===== src/rtl/msrv32_alu_arbiter.sv =====
// msrv32_alu_arbiter
//   Shares one msrv32_alu between two requesters through a two-stage pipeline.
//   Requester 0 is the integer execute path. Requester 1 is the auxiliary
//   address/compare path.
//   S1 (issue) holds the winning request and drives the ALU directly.
//   S2 (output) captures the ALU result with its tag and source, and supports
//   consumer backpressure.
//
// Ports
//   clk_in, rst_n_in             clock, asynchronous active-low reset
//   flush_in                     synchronous discard of S1/S2 contents
//   reqN_valid_in/ready_out      request handshake, N = 0,1
//   reqN_op_1_in/op_2_in         32-bit operands
//   reqN_opcode_in               4-bit ALU opcode (not decoded here)
//   reqN_tag_in                  TAG_W-bit tag returned with the result
//   alu_op_1/op_2/opcode_out     ALU drive, taken from the issue register
//   alu_result_in                combinational ALU result
//   res_valid_out/res_ready_in   result handshake
//   res_data_out/tag_out/src_out result payload
//
// Optional feature: define MSRV32_ALU_ARB_STATS_EN to add saturating 16-bit
//   counters stat_grant0_out, stat_grant1_out and stat_stall_out.

module msrv32_alu_arbiter #(
   parameter int TAG_W = 3
) (
   input  logic             clk_in,
   input  logic             rst_n_in,
   input  logic             flush_in,
   input  logic             req0_valid_in,
   output logic             req0_ready_out,
   input  logic [31:0]      req0_op_1_in,
   input  logic [31:0]      req0_op_2_in,
   input  logic [3:0]       req0_opcode_in,
   input  logic [TAG_W-1:0] req0_tag_in,
   input  logic             req1_valid_in,
   output logic             req1_ready_out,
   input  logic [31:0]      req1_op_1_in,
   input  logic [31:0]      req1_op_2_in,
   input  logic [3:0]       req1_opcode_in,
   input  logic [TAG_W-1:0] req1_tag_in,
   output logic [31:0]      alu_op_1_out,
   output logic [31:0]      alu_op_2_out,
   output logic [3:0]       alu_opcode_out,
   input  logic [31:0]      alu_result_in,
   output logic             res_valid_out,
   input  logic             res_ready_in,
   output logic [31:0]      res_data_out,
   output logic [TAG_W-1:0] res_tag_out,
   output logic             res_src_out
`ifdef MSRV32_ALU_ARB_STATS_EN
   ,
   output logic [15:0]      stat_grant0_out,
   output logic [15:0]      stat_grant1_out,
   output logic [15:0]      stat_stall_out
`endif
);

   typedef struct packed {
      logic [31:0]      op1;
      logic [31:0]      op2;
      logic [3:0]       opcode;
      logic [TAG_W-1:0] tag;
      logic             src;
   } iss_t;

   typedef struct packed {
      logic [31:0]      data;
      logic [TAG_W-1:0] tag;
      logic             src;
   } res_t;

   logic s1_valid, s2_valid;
   iss_t s1_q, req_sel;
   res_t s2_q;
   logic last_grant;

   logic s2_free, s1_free;
   logic sel0, sel1, accept;

   assign s2_free = !s2_valid | res_ready_in;
   assign s1_free = !s1_valid | s2_free;

   // Round-robin: with both requesters valid, the one that did not win last
   // gets the grant. This is purely combinational on the current valids.
   assign sel0 = req0_valid_in & (!req1_valid_in |  last_grant);
   assign sel1 = req1_valid_in & (!req0_valid_in | !last_grant);

   // Reset gating holds both readies low while reset is asserted, even if a
   // requester is already presenting a request.
   assign req0_ready_out = sel0 & s1_free & !flush_in & rst_n_in;
   assign req1_ready_out = sel1 & s1_free & !flush_in & rst_n_in;
   assign accept         = req0_ready_out | req1_ready_out;

   always_comb begin
      req_sel = '{op1: req0_op_1_in, op2: req0_op_2_in, opcode: req0_opcode_in,
                  tag: req0_tag_in, src: 1'b0};
      if (sel1)
         req_sel = '{op1: req1_op_1_in, op2: req1_op_2_in, opcode: req1_opcode_in,
                     tag: req1_tag_in, src: 1'b1};
   end

   always_ff @(posedge clk_in or negedge rst_n_in) begin
      if (!rst_n_in) begin
         s1_valid   <= 1'b0;
         s2_valid   <= 1'b0;
         s1_q       <= '0;
         s2_q       <= '0;
         last_grant <= 1'b1;
      end else begin
         if (flush_in) begin
            s1_valid <= 1'b0;
            s2_valid <= 1'b0;
         end else begin
            if (s2_free) begin
               s2_valid <= s1_valid;
               if (s1_valid)
                  s2_q <= '{data: alu_result_in, tag: s1_q.tag, src: s1_q.src};
            end
            // S1 drains into S2 whenever it is free, so its valid simply
            // becomes whether a new request is accepted this cycle.
            if (s1_free)
               s1_valid <= accept;
         end
         // accept already excludes the flush cycle
         if (accept) begin
            s1_q       <= req_sel;
            last_grant <= req_sel.src;
         end
      end
   end

   assign alu_op_1_out   = s1_q.op1;
   assign alu_op_2_out   = s1_q.op2;
   assign alu_opcode_out = s1_q.opcode;

   assign res_valid_out  = s2_valid;
   assign res_data_out   = s2_q.data;
   assign res_tag_out    = s2_q.tag;
   assign res_src_out    = s2_q.src;

`ifdef MSRV32_ALU_ARB_STATS_EN
   // Saturating event counters; flush does not touch them.
   always_ff @(posedge clk_in or negedge rst_n_in) begin
      if (!rst_n_in) begin
         stat_grant0_out <= '0;
         stat_grant1_out <= '0;
         stat_stall_out  <= '0;
      end else begin
         if (req0_ready_out & req0_valid_in & (stat_grant0_out != 16'hFFFF))
            stat_grant0_out <= stat_grant0_out + 16'd1;
         if (req1_ready_out & req1_valid_in & (stat_grant1_out != 16'hFFFF))
            stat_grant1_out <= stat_grant1_out + 16'd1;
         if (s2_valid & !res_ready_in & (stat_stall_out != 16'hFFFF))
            stat_stall_out <= stat_stall_out + 16'd1;
      end
   end
`endif

endmodule


===== config.mk =====
export PLATFORM = asap7
export DESIGN_NAME = msrv32_alu_arbiter
export DESIGN_NICKNAME = d
export VERILOG_FILES = /design/src/rtl/msrv32_alu_arbiter.sv
export SDC_FILE = /design/constraint.sdc
export NUM_CORES = 1
export LEC_CHECK = 0
export BUFFER_PORTS_ARGS = -buffer_cell BUFx2_ASAP7_75t_R
export CAP_MARGIN = 20
export CORE_MARGIN = 2
export CORE_UTILIZATION = 51
export CORNER = TC
export CTS_BUF_LIST = BUFx4_ASAP7_75t_R
export DETAILED_ROUTE_END_ITERATION = 8
export GPL_ROUTABILITY_DRIVEN = 0
export PLACE_DENSITY = 0.89
export SETUP_SLACK_MARGIN = 30.0
export SYNTH_ARGS = -nofsm -noshare
export SYNTH_HDL_FRONTEND = slang
export SYNTH_SLANG_ARGS = --single-unit

===== constraint.sdc =====
# times in ps, capacitances in fF
create_clock -name clk_in -period 270 [get_ports clk_in]
set_clock_uncertainty 20 [all_clocks]
set_input_delay 0 -clock clk_in [delete_from_list [all_inputs] [get_ports clk_in]]
set_output_delay 0 -clock clk_in [all_outputs]
set_load 1 [all_outputs]

======== Yosys cells after proc, flatten, opt, wreduce, memory -nomap -nowiden ========
Cells that the tools add are included.
operators by class
  add/subtract/negate cells ............... 0
  $mul .................................... 0
  div/mod/pow operators ................... 0
  order comparisons ....................... 0
  equality and inequality tests ........... 0
  shifts and indexed selects .............. 0
  mux-type cells .......................... 5
  bitwise operators ....................... 14
  reduce and logical (&&, ||, !) cells .... 9
operators by type and width
  cell                count
  $mux W72            1
  $and A1 B1 Y1       8
  $logic_not A1 Y1    6
  $or A1 B1 Y1        5
  $mux W1             4
  $reduce_bool A2 Y1  2
  $reduce_and A3 Y1   1
  $not A1 Y1          1
storage, ports and cells
  flip-flop bits (word level) ............. 111
  bits in latches ......................... 0
  memory bits (writable) .................. 0
  memory bits (read-only) ................. 0
  input bits .............................. 180
  output and inout port bits .............. 107
  word-level logic and storage cells ...... 39
  memories kept ........................... 0

======== Logic depth before layout (Yosys ltp) ========
Gate-level depths: netlist of run 1.
  depth after elaboration ................. 9
  depth in mapped cells ................... 7
  gate-level depth less buffers ........... 4

======== Least setup slack after synthesis of run 1 ========
Ideal clock, no wire load.
  path type ............................... reg2reg
  start ................................... reg s2_valid (netlist: res_valid_out)
  end ..................................... reg s1_q, in the netlist alu_op_2_out[0]
  setup time .............................. 28.5 ps
  arrival ................................. 211.7 ps
  required time ........................... 221.5 ps
  slack ................................... 9.8 ps
  cell stages (with the launch flop) ...... 7
  path buffers ............................ 3
  clock period less this slack ............ 260.2 ps
  path through ............................ DFFASRHQNx1 > OR3x1 > AND3x1 > BUFx6f > BUFx4f > BUFx3 > AOI22x1
between the ends
  word-level cells in the longest chain between the ends .. 7
RTL lines
  item                                                  line    RTL
  start, declared                                       73      logic s1_valid, s2_valid;
  start signal, assigned                                116     s2_valid <= s1_valid;
  $logic_not A1 Y1 (*)                                  81      assign s2_free = !s2_valid | res_ready_in;
  $or A1 B1 Y1 (*)                                      81
  $or A1 B1 Y1 (*)                                      82      assign s1_free = !s1_valid | s2_free;
  $and A1 B1 Y1, on equally long branches (3 in a row)  91, 92
  $or A1 B1 Y1 (*)                                      93      assign accept = req0_ready_out | req1_ready_out;
  end signal, assigned                                  127     s1_q <= req_sel;
  end, declared                                         74      iss_t s1_q, req_sel;
Every way passes the cells marked *; elsewhere a longest branch is shown, timed or not.
A chain may end at the register's enable or synchronous reset.

======== Worst setup path in the final report of run 1 ========
  start ................................... reg s1_valid
  end ..................................... reg s1_q, in the netlist alu_op_2_out[22]
between the ends
  word-level cells in the longest chain between the ends .. 6
RTL lines
  item                                                  line    RTL
  start, declared                                       73
  start signal, assigned                                123     s1_valid <= accept;
  $logic_not A1 Y1 (*)                                  82
  $or A1 B1 Y1 (*)                                      82
  $and A1 B1 Y1, on equally long branches (3 in a row)  91, 92
  $or A1 B1 Y1 (*)                                      93
Marks and branches as above.

==> impl_results.md, run 1 <==
- P_leak: 119 nW
- Synth Flop Type: DFFASRHQNx1
- Die area: ~290 um2
- Antenna Violating Nets Remaining: 0
- First-pass GRT wire length: 4530 um
- H-tree depth: 3
- Skew-Pair Late Insertion Delay: approximately 66 ps
- Distinct cells, synth: 23
- Startpoint Class: register
- RSZ-0062 raised after global routing: yes
- Vias: roughly 10000
- M2 wire length: between 1000 and 1500 um
- R2R Setup Slk: -16 ps
- Final hold vios: 76
- Starting density of the core: 0.525
- Yosys top cell area share: 0.492
- CTS tree: built
- Total Routing Usage GR: 0.128
- Row count: 47
- Register area share after synthesis: 0.492
- Layout area overhead: 75.8%
- Post-Route WL: 4320 um
- # diodes: 0
- DR iter-0 viols: around 240
- DR WL/cell: ~2.9 um
- Worst slew pin tran: between 200 and 250 ps
- Vias/cell: 7.07
- Slew Viols, Final: 0
- Core area: approximately 160 um2
- FF-to-FF End: alu_op_2_out[22]
- Num CTS Buffers: 9
- Max_slew headroom: 0.243
- Status: finished, violations left
- Clock tree buffer depth: 2
- Final min period: between 200 and 300 ps
- Die width: 17.0 um
- # DRC: 0
- Synth async-reset ratio: 1.00
- Crit share post-route: 1.06
- M3 WL: roughly 2100 um
- Pwr Total: 1.61 mW
- Hold depth: 3
- Top post-synthesis cells by area: DFFASRHQNx1, AOI22x1, OAI22x1, BUFx2, INVx1
- CP Data Arrival Time: between 300 and 400 ps
- Post-Place Worst Slack: approximately 11 ps
- Critical R2R Launch: s1_valid
- Register-to-Register Path Depth: 7
- # IOs: around 290
- Final setup viols: 68
- Commonest non-fill, non-tap cell in the layout: BUFx2
- Layout cell share with drive strength beyond 1: 0.618
- GR Overflow Total: 0
- Cells after synthesis: roughly 560
- WL M4: 754 um
- Area of the multi-input gates: 30.6 um2
- Count of buffers from port buffering: 286
- Yosys reg bits: 111
- Die span in y: ~17 um
- Max IR drop VDD: 5.05 mV
- CTS Root Cell: BUFx4
- Number of global-route vias before repair: a little under 8000
- Crit Path Category: reg -> reg
- CP max FO: 15
- Worst hold endpoint: alu_op_2_out[11]
- Fin nets: roughly 1600
- Max Freq: around 3500 MHz
- Post-route setup slack: -16.1 ps
- Initial DRT Pass Iterations: 4
- Violated checks: hold timing, setup timing
- Most frequent cells in the layout: BUFx2, DFFASRHQNx1, TIEHIx1
- Clock sinks: around 110
- Avg Cell Area, Syn: ~0.15 um2
- Largest net degree at the start of global routing: 59
- Clk pin slew, worst setup/hold paths: ~36 ps
- Max Cap Viol: 0
- Hold Crit Start: req1_op_2_in[11]
- Register area: roughly 42 um2
- Fillers: between 300 and 400
- Hold Path Class: in -> reg
- Worst Path Required: 298 ps
- Power Density: ~11000 nW/um2
- Hold_ws: -63.9 ps
- Final HPWL from detailed placement: 1840 um
- Post-synth top area cell: DFFASRHQNx1
- Crit. Startpoint: s1_valid
- Synth Cell Area: around 86 um2
- CP Capture Type: register
- Yosys warns: 1
metrics by stage:
stage	utilization	TNS (ps)	instance area [um2]	hold slack [ps]	std cells
after floorplan	-	0	90.7	-46.7	672
after global placement	0.660	0	108	-0.800	969
after detailed placement	0.660	0	108	-0.618	969
after CTS	0.806	-61.9	132	-69.8	1219
after global routing	0.922	-812	150	-66.1	1468
final	0.922	-474	150	-63.9	1468
logic make-up (layout without fill, tap and decap cells):
group / count (synthesis) / after routing / share of synthesized area
other: 1 / 111 / 0.000511
AND/OR/NAND/NOR: 47 / 47 / 0.0489
buffers and inverters: 218 / 920 / 0.171
AO/OA/AOI/OAI: 185 / 185 / 0.288
flip-flops: 111 / 111 / 0.492
critical path, stage by stage (launching register included):
cell         delay (ps)
DFFASRHQNx1          66
OR3x1                23
AND3x4               29
BUFx3                24
OAI21x1              21
BUFx3                25
BUFx10               26
AOI22x1              23
how the worst max path moves through the flow:
| stage | to | slack [ps] |
|---|---|---|
| 2_1_floorplan | alu_op_1_out[0] | 13 |
| 3_3_place_gp | alu_op_1_out[1] | 13 |
| 3_5_place_dp | alu_op_2_out[25] | 11 |
| 4_1_cts | req0_ready_out | -9 |
| 5_1_grt | alu_op_2_out[18] | -21 |
| 6_report | alu_op_2_out[22] | -16 |
synth_stat cells (2+ instances only):
library cell and number:
OA21x2 5, BUFx4f 2, BUFx6f 2, DFFASRHQNx1 111, OAI22x1 71, NAND2x1 6, OAI21x1 2, BUFx12f 8
BUFx2 87, AO21x1 33, NOR2x1 33, AOI22x1 71, BUFx3 10, AOI21x1 2, INVx1 109, AND3x1 3
registers in the layout (all words and copies together), names as in the netlist:
name,count
alu_op_1_out,32
res_src_out,1
res_tag_out,3
last_grant,1
alu_op_2_out,32
res_data_out,32
alu_opcode_out,4
s1_q,4
res_valid_out,1
s1_valid,1
per-layer routing:
metal / vias to the layer above / track usage / part of all wire
M1: 3308 / - / -
M2: 5208 / 0.234 / 0.23
M3: 1537 / 0.268 / 0.49
M4: 325 / 0.0601 / 0.17
M5: 2 / 0.0686 / 0.097
M6: 0 / 0 / 0
M7: - / 0 / 0
power by group:
part	leakage [nW]	total, mW	switching [mW]	internal (mW)
clock network	1.56	0.242	0.172	0.0702
registers	20.5	0.671	0.104	0.568
logic	96.5	0.698	0.337	0.361
repair_timing:
action                                 in CTS  in global routing
hold buffers                              205                245
resized for setup                          84                 13
pin swaps                                  11                 17
setup buffers                              13                  1
endpoints found under the hold margin     218                218
setup endpoints to repair                 112                112
cloned                                     17                  3
layout make-up:
class,instances,share of cell area
tie cells,111,0.0323
repair buffers,796,0.426
inverters,109,0.0319
clock inverters,6,0.00300
multi-input cells,232,0.203
well taps,94,0.0182
clock buffers,9,0.00611
flip-flops and latches,111,0.280
Note: power is estimated with default switching activity, not from simulation.
==> run 2: changes to the inputs <==
--- a/config.mk
+++ b/config.mk
@@ -8,13 +8,15 @@
 export BUFFER_PORTS_ARGS = -buffer_cell BUFx2_ASAP7_75t_R
 export CAP_MARGIN = 20
 export CORE_MARGIN = 2
-export CORE_UTILIZATION = 51
+export CORE_UTILIZATION = 35
 export CORNER = TC
 export CTS_BUF_LIST = BUFx4_ASAP7_75t_R
 export DETAILED_ROUTE_END_ITERATION = 8
 export GPL_ROUTABILITY_DRIVEN = 0
-export PLACE_DENSITY = 0.89
+export PLACE_DENSITY = 0.67
+export RECOVER_POWER = 100
 export SETUP_SLACK_MARGIN = 30.0
+export SKIP_CTS_REPAIR_TIMING = 1
 export SYNTH_ARGS = -nofsm -noshare
 export SYNTH_HDL_FRONTEND = slang
 export SYNTH_SLANG_ARGS = --single-unit
==> run 2 against run 1 <==
Net effect: the flow still finishes with violations (hold timing, setup timing); core utilization down 37 points; fmax grew 3.2%; design area down 12%; hold slack worse by 5.2 ps; final cell count is 15% lower; largest power group is now sequential cells.
==> impl_results.md, run 2 (synthesis gave the netlist of run 1 again) <==
- Max incr delay on CP: 63 ps
- Hold Path Class: in -> reg
- Commonest non-fill, non-tap cell in the layout: BUFx2
- Post-Place Worst Slack: around 8.4 ps
- P_leak: between 90 and 100 nW
- Fin nets: 1302
- M2 wire length: between 800 and 900 um
- Setup tns final: -210 ps
- Starting density of the core: 0.358
- GR Overflow Total: 0
- Clock tree buffer depth: 2
- Placed Cells: slightly below 1000
- Final hold vios: just under 200
- WL M4: roughly 350 um
- Die span in y: about 20 um
- Max Freq: approximately 3600 MHz
- Worst-path cell chain: OR3x1, AND3x4, BUFx3, OAI21x1, BUFx10, AOI22x1
- Row count: 57
- Violated checks: hold timing, setup timing
- Total Routing Usage GR: 0.0712
- Count of buffers from port buffering: roughly 290
- Vias: about 7500
- Die area: roughly 390 um2
- Crit share post-route: 1.03
- Most frequent cells in the layout: BUFx2, DFFASRHQNx1, TIEHIx1
- First-pass GRT wire length: around 3500 um
- Combinational share of power: 0.393
- DR WL/cell: between 2 and 2.5 um
- CP max FO: 23
- Pwr Total: roughly 1.5 mW
- Crit Path Category: reg -> reg
- Status: finished, violations left
- CTS tree: built
- H-tree depth: 3
- Net Sw Frac: 0.357
- Antenna Violating Nets Remaining: 0
- DR iter-0 viols: ~150
- Worst slew pin tran: approximately 270 ps
- Clock power frac: 0.164
- CP Capture Type: register
- Core area: 239 um2
- Num CTS Buffers: 9
- Max IR drop VDD: 4.24 mV
- CP Data Arrival Time: roughly 310 ps
- Power Density: roughly 11000 nW/um2
- Vias/cell: between 6 and 7
- Placed Area: around 110 um2
- Layout area overhead: 54.0%
- # diodes: 0
- Clk pin slew, worst setup/hold paths: around 33 ps
- Post-Route WL: 2740 um
- Startpoint Class: register
- Internal power: approximately 950 uW
- Initial DRT Pass Iterations: 4
- Psw: 528 uW
- Max_slew headroom: 0.142
- Core Util, Final: 0.551
- # DRC: 0
- Die width: a little under 20 um
- Hold_ws: -69.1 ps
- Reg power frac: 0.442
- Final HPWL from detailed placement: 1920 um
- Skew-Pair Late Insertion Delay: approximately 67 ps
- Post-route insts no fill: 1241
- Final setup viols: 50
- Max Cap Viol: 0
- Number of global-route vias before repair: between 5000 and 6000
- CTS Root Cell: BUFx4
- Post-route setup slack: -7.32 ps
- M3 WL: ~1200 um
- # IOs: approximately 290
- RSZ-0062 raised after global routing: yes
- Worst Path Required: roughly 300 ps
- Crit-path slowest cell: DFFASRHQNx1
- Layout cell share with drive strength beyond 1: 0.531
- Final min period: ~280 ps
- Clock sinks: 111
- Largest net degree at the start of global routing: 60
- Post-route cell area: approximately 130 um2
- Slew Viols, Final: 0
-- run 2: worst paths after layout --
path / startpoint / end / slack (ps) / cells after the start
max: res_valid_out / alu_opcode_out[3] / -7 / 6
min: req0_op_2_in[24] / alu_op_2_out[24] / -69 / 3
max reg2reg: res_valid_out / alu_opcode_out[3] / -7 / 6
min reg2reg: alu_op_2_out[17] / alu_op_2_out[17] / 35 / 1
max in group asynchronous: rst_n_in / last_grant / 145 / 2
min in group asynchronous: rst_n_in / res_data_out[26] / -23 / 2
-- run 2: layout make-up --
class	count	area, um2
tap	114	3.32
timing repair buffer	548	44.6
multi-input combinational	232	30.4
sequential	111	42.1
tie	111	4.86
clock inverter	7	0.802
inverter	109	4.78
clock buffer	9	0.919
fill	1170	108
-- run 2: critical path: cells and delay by family, from the launching register on --
kind                   cells  cell delay [ps]
and+or+nand+nor            2               52
AOI/OAI and AO/OA          2               48
buffers and inverters      2               66
DFF                        1               63
-- run 2: routing by layer --
layer | GRT usage | vias up | part of all wire
M1 | - | 2813 | -
M2 | 0.144 | 3954 | 0.32
M3 | 0.128 | 570 | 0.45
M4 | 0.0415 | 189 | 0.13
M5 | 0.0410 | 0 | 0.10
M6 | 0 | 0 | 0
M7 | 0 | - | 0
-- run 2: power groups by stage --
| stage | Sequential, mW | Combinational [mW] | Clock [mW] |
|---|---|---|---|
| floorplan | 0.650 | 0.346 | 0 |
| global placement | 0.658 | 0.495 | 0 |
| detailed placement | 0.660 | 0.499 | 0 |
| CTS | 0.646 | 0.500 | 0.248 |
| global route | 0.660 | 0.613 | 0.259 |
| finish | 0.654 | 0.581 | 0.243 |
==> run 3: changes to the inputs <==
--- a/config.mk
+++ b/config.mk
@@ -8,12 +8,12 @@
 export BUFFER_PORTS_ARGS = -buffer_cell BUFx2_ASAP7_75t_R
 export CAP_MARGIN = 20
 export CORE_MARGIN = 2
-export CORE_UTILIZATION = 35
+export CORE_UTILIZATION = 50
 export CORNER = TC
 export CTS_BUF_LIST = BUFx4_ASAP7_75t_R
 export DETAILED_ROUTE_END_ITERATION = 8
 export GPL_ROUTABILITY_DRIVEN = 0
-export PLACE_DENSITY = 0.67
+export PLACE_DENSITY = 0.88
 export RECOVER_POWER = 100
 export SETUP_SLACK_MARGIN = 30.0
 export SKIP_CTS_REPAIR_TIMING = 1
==> run 3 against run 2 <==
Net effect: the flow still finishes with violations (hold timing, setup timing); critical path depth down 1; core utilization up 26 points; routed wire length up 16%; clock power down 3%; sequential power up 1%; global-route usage up 1.9 points; hold slack worse by 3.0 ps; count of clock-buffer cells in the layout unchanged; die area down 24%; register-to-register slack better by 5 ps; setup slack better by 2.9 ps; largest power group unchanged.
==> impl_results.md, run 3 (synthesis gave the netlist of run 1 again) <==
- Skew-Pair Late Insertion Delay: between 60 and 70 ps
- Clk pin slew, worst setup/hold paths: ~34 ps
- Violated checks: hold timing, setup timing
- P_leak: about 100 nW
- Area of the multi-input gates: roughly 30 um2
- Initial DRT Pass Iterations: 4
- CP max FO: 6
- Starting density of the core: 0.518
- Max Cap Viol: 0
- Final HPWL from detailed placement: 1890 um
- Count of buffers from port buffering: between 200 and 300
- Delay-heaviest family, CP: simple AND/OR/NAND/NOR gates
- GR Overflow Total: 0
- CTS Root Cell: BUFx4
- Commonest non-fill, non-tap cell in the layout: BUFx2
- Crit share post-route: 1.02
- Setup tns final: -12.6 ps
- Total Routing Usage GR: 0.0907
- Vias: slightly above 8000
- Row count: 47
- Most frequent cells in the layout: BUFx2, DFFASRHQNx1, TIEHIx1
- Layout area overhead: 55.7%
- Worst slew pin tran: ~280 ps
- Clock tree buffer depth: 2
- CTS tree: built
- Startpoint Class: register
- Die width: about 17 um
- # diodes: 0
- Number of global-route vias before repair: roughly 6100
- Vias/cell: approximately 6.7
- Final min period: approximately 270 ps
- First-pass GRT wire length: around 3300 um
- Post-route setup slack: -4.44 ps
- Power Density: 11300 nW/um2
- Max IR drop VDD: 4.05 mV
- Core area: between 150 and 200 um2
- Buffers plus inverters on the worst setup path: 2
- Crit Path Category: reg -> out
- Slew Viols, Final: 0
- Hold Path Class: in -> async
- Antenna Violating Nets Remaining: 0
- Status: finished, violations left
- Worst Path Required: 250 ps
- # DRC: 0
- CP Capture Type: primary output
- DR iter-0 viols: 213
- Final hold vios: 217
- Post-route insts no fill: roughly 1200
- Pwr Total: between 1.5 and 2 mW
- Max Freq: approximately 3600 MHz
- Max incr delay on CP: roughly 64 ps
- DR WL/cell: 2.58 um
- CP Data Arrival Time: 254 ps
- Max_slew headroom: 0.126
- Hold_ws: -72.1 ps
- Largest net degree at the start of global routing: 112
- Post-Route WL: ~3200 um
- Register area: between 40 and 50 um2
- H-tree depth: 3
- Clock sinks: 111
- Final setup viols: 8
- # IOs: about 290
- Worst-path cell chain: OR3x1, AND3x2, BUFx6f, AND3x1, BUFx2
- Crit-path slowest cell: DFFASRHQNx1
- Die area: ~290 um2
- Placed Cells: a little under 1000
- Fillers: a little under 600
- Layout cell share with drive strength beyond 1: 0.538
- Fin nets: about 1300
- Num CTS Buffers: 9
- RSZ-0062 raised after global routing: yes
- Die span in y: 17.1 um
run 3: worst reg2reg max path: cells and delay by family (launching register included):
kind                   cells  stage delay (ps)
AOI/OAI and AO/OA          2               71
buffers and inverters      4               85
DFF                        1               64
and+or+nand+nor            1               16
run 3: area by class of cell:
type                    count  area share
clock buffers               9     0.00689
clock inverters             6     0.00350
inverters                 109      0.0359
multi-input cells         232       0.228
flip-flops and latches    111       0.316
well taps                  94      0.0206
tie cells                 111      0.0364
repair buffers            559       0.353
run 3: worst paths after layout:
path / startpoint / end / slack (ps) / cells past startpoint
worst max-delay path: s1_valid / req0_ready_out / -4 / 5
worst min-delay path: rst_n_in / s1_q[0] / -72 / 2
worst max register to register: s1_valid / res_data_out[20] / -2 / 7
worst min register to register: alu_op_2_out[31] / alu_op_2_out[31] / 36 / 1
max in group asynchronous: rst_n_in / last_grant / 143 / 2
min in group clk_in: req1_opcode_in[3] / alu_opcode_out[3] / -68 / 3
run 3: per-stage QoR:
stage                      util  cell area (um2)  worst slack, ps
after floorplan               -             90.7             13.4
after global placement    0.658              109             16.0
after detailed placement  0.658              109             12.5
after CTS                 0.666              110            -40.8
after global routing      0.807              133            -11.3
final                     0.807              133            -4.44
run 3: report_power, final:
group	internal, mW	switching [mW]	total (mW)	leakage (nW)
sequential	0.568	0.0941	0.663	20.5
combinational	0.319	0.291	0.609	80.8
clock	0.0703	0.164	0.235	1.59
total	0.957	0.549	1.51	103
run 3: per-layer routing:
layer  track usage  vias to the layer above  wire length [um]
M1               -                     2834                 -
M5          0.0514                        6               282
M7               0                        -                11
M4          0.0531                      214               514
M3           0.170                      891              1580
M2           0.175                     4237               786
M6               0                        6                 4
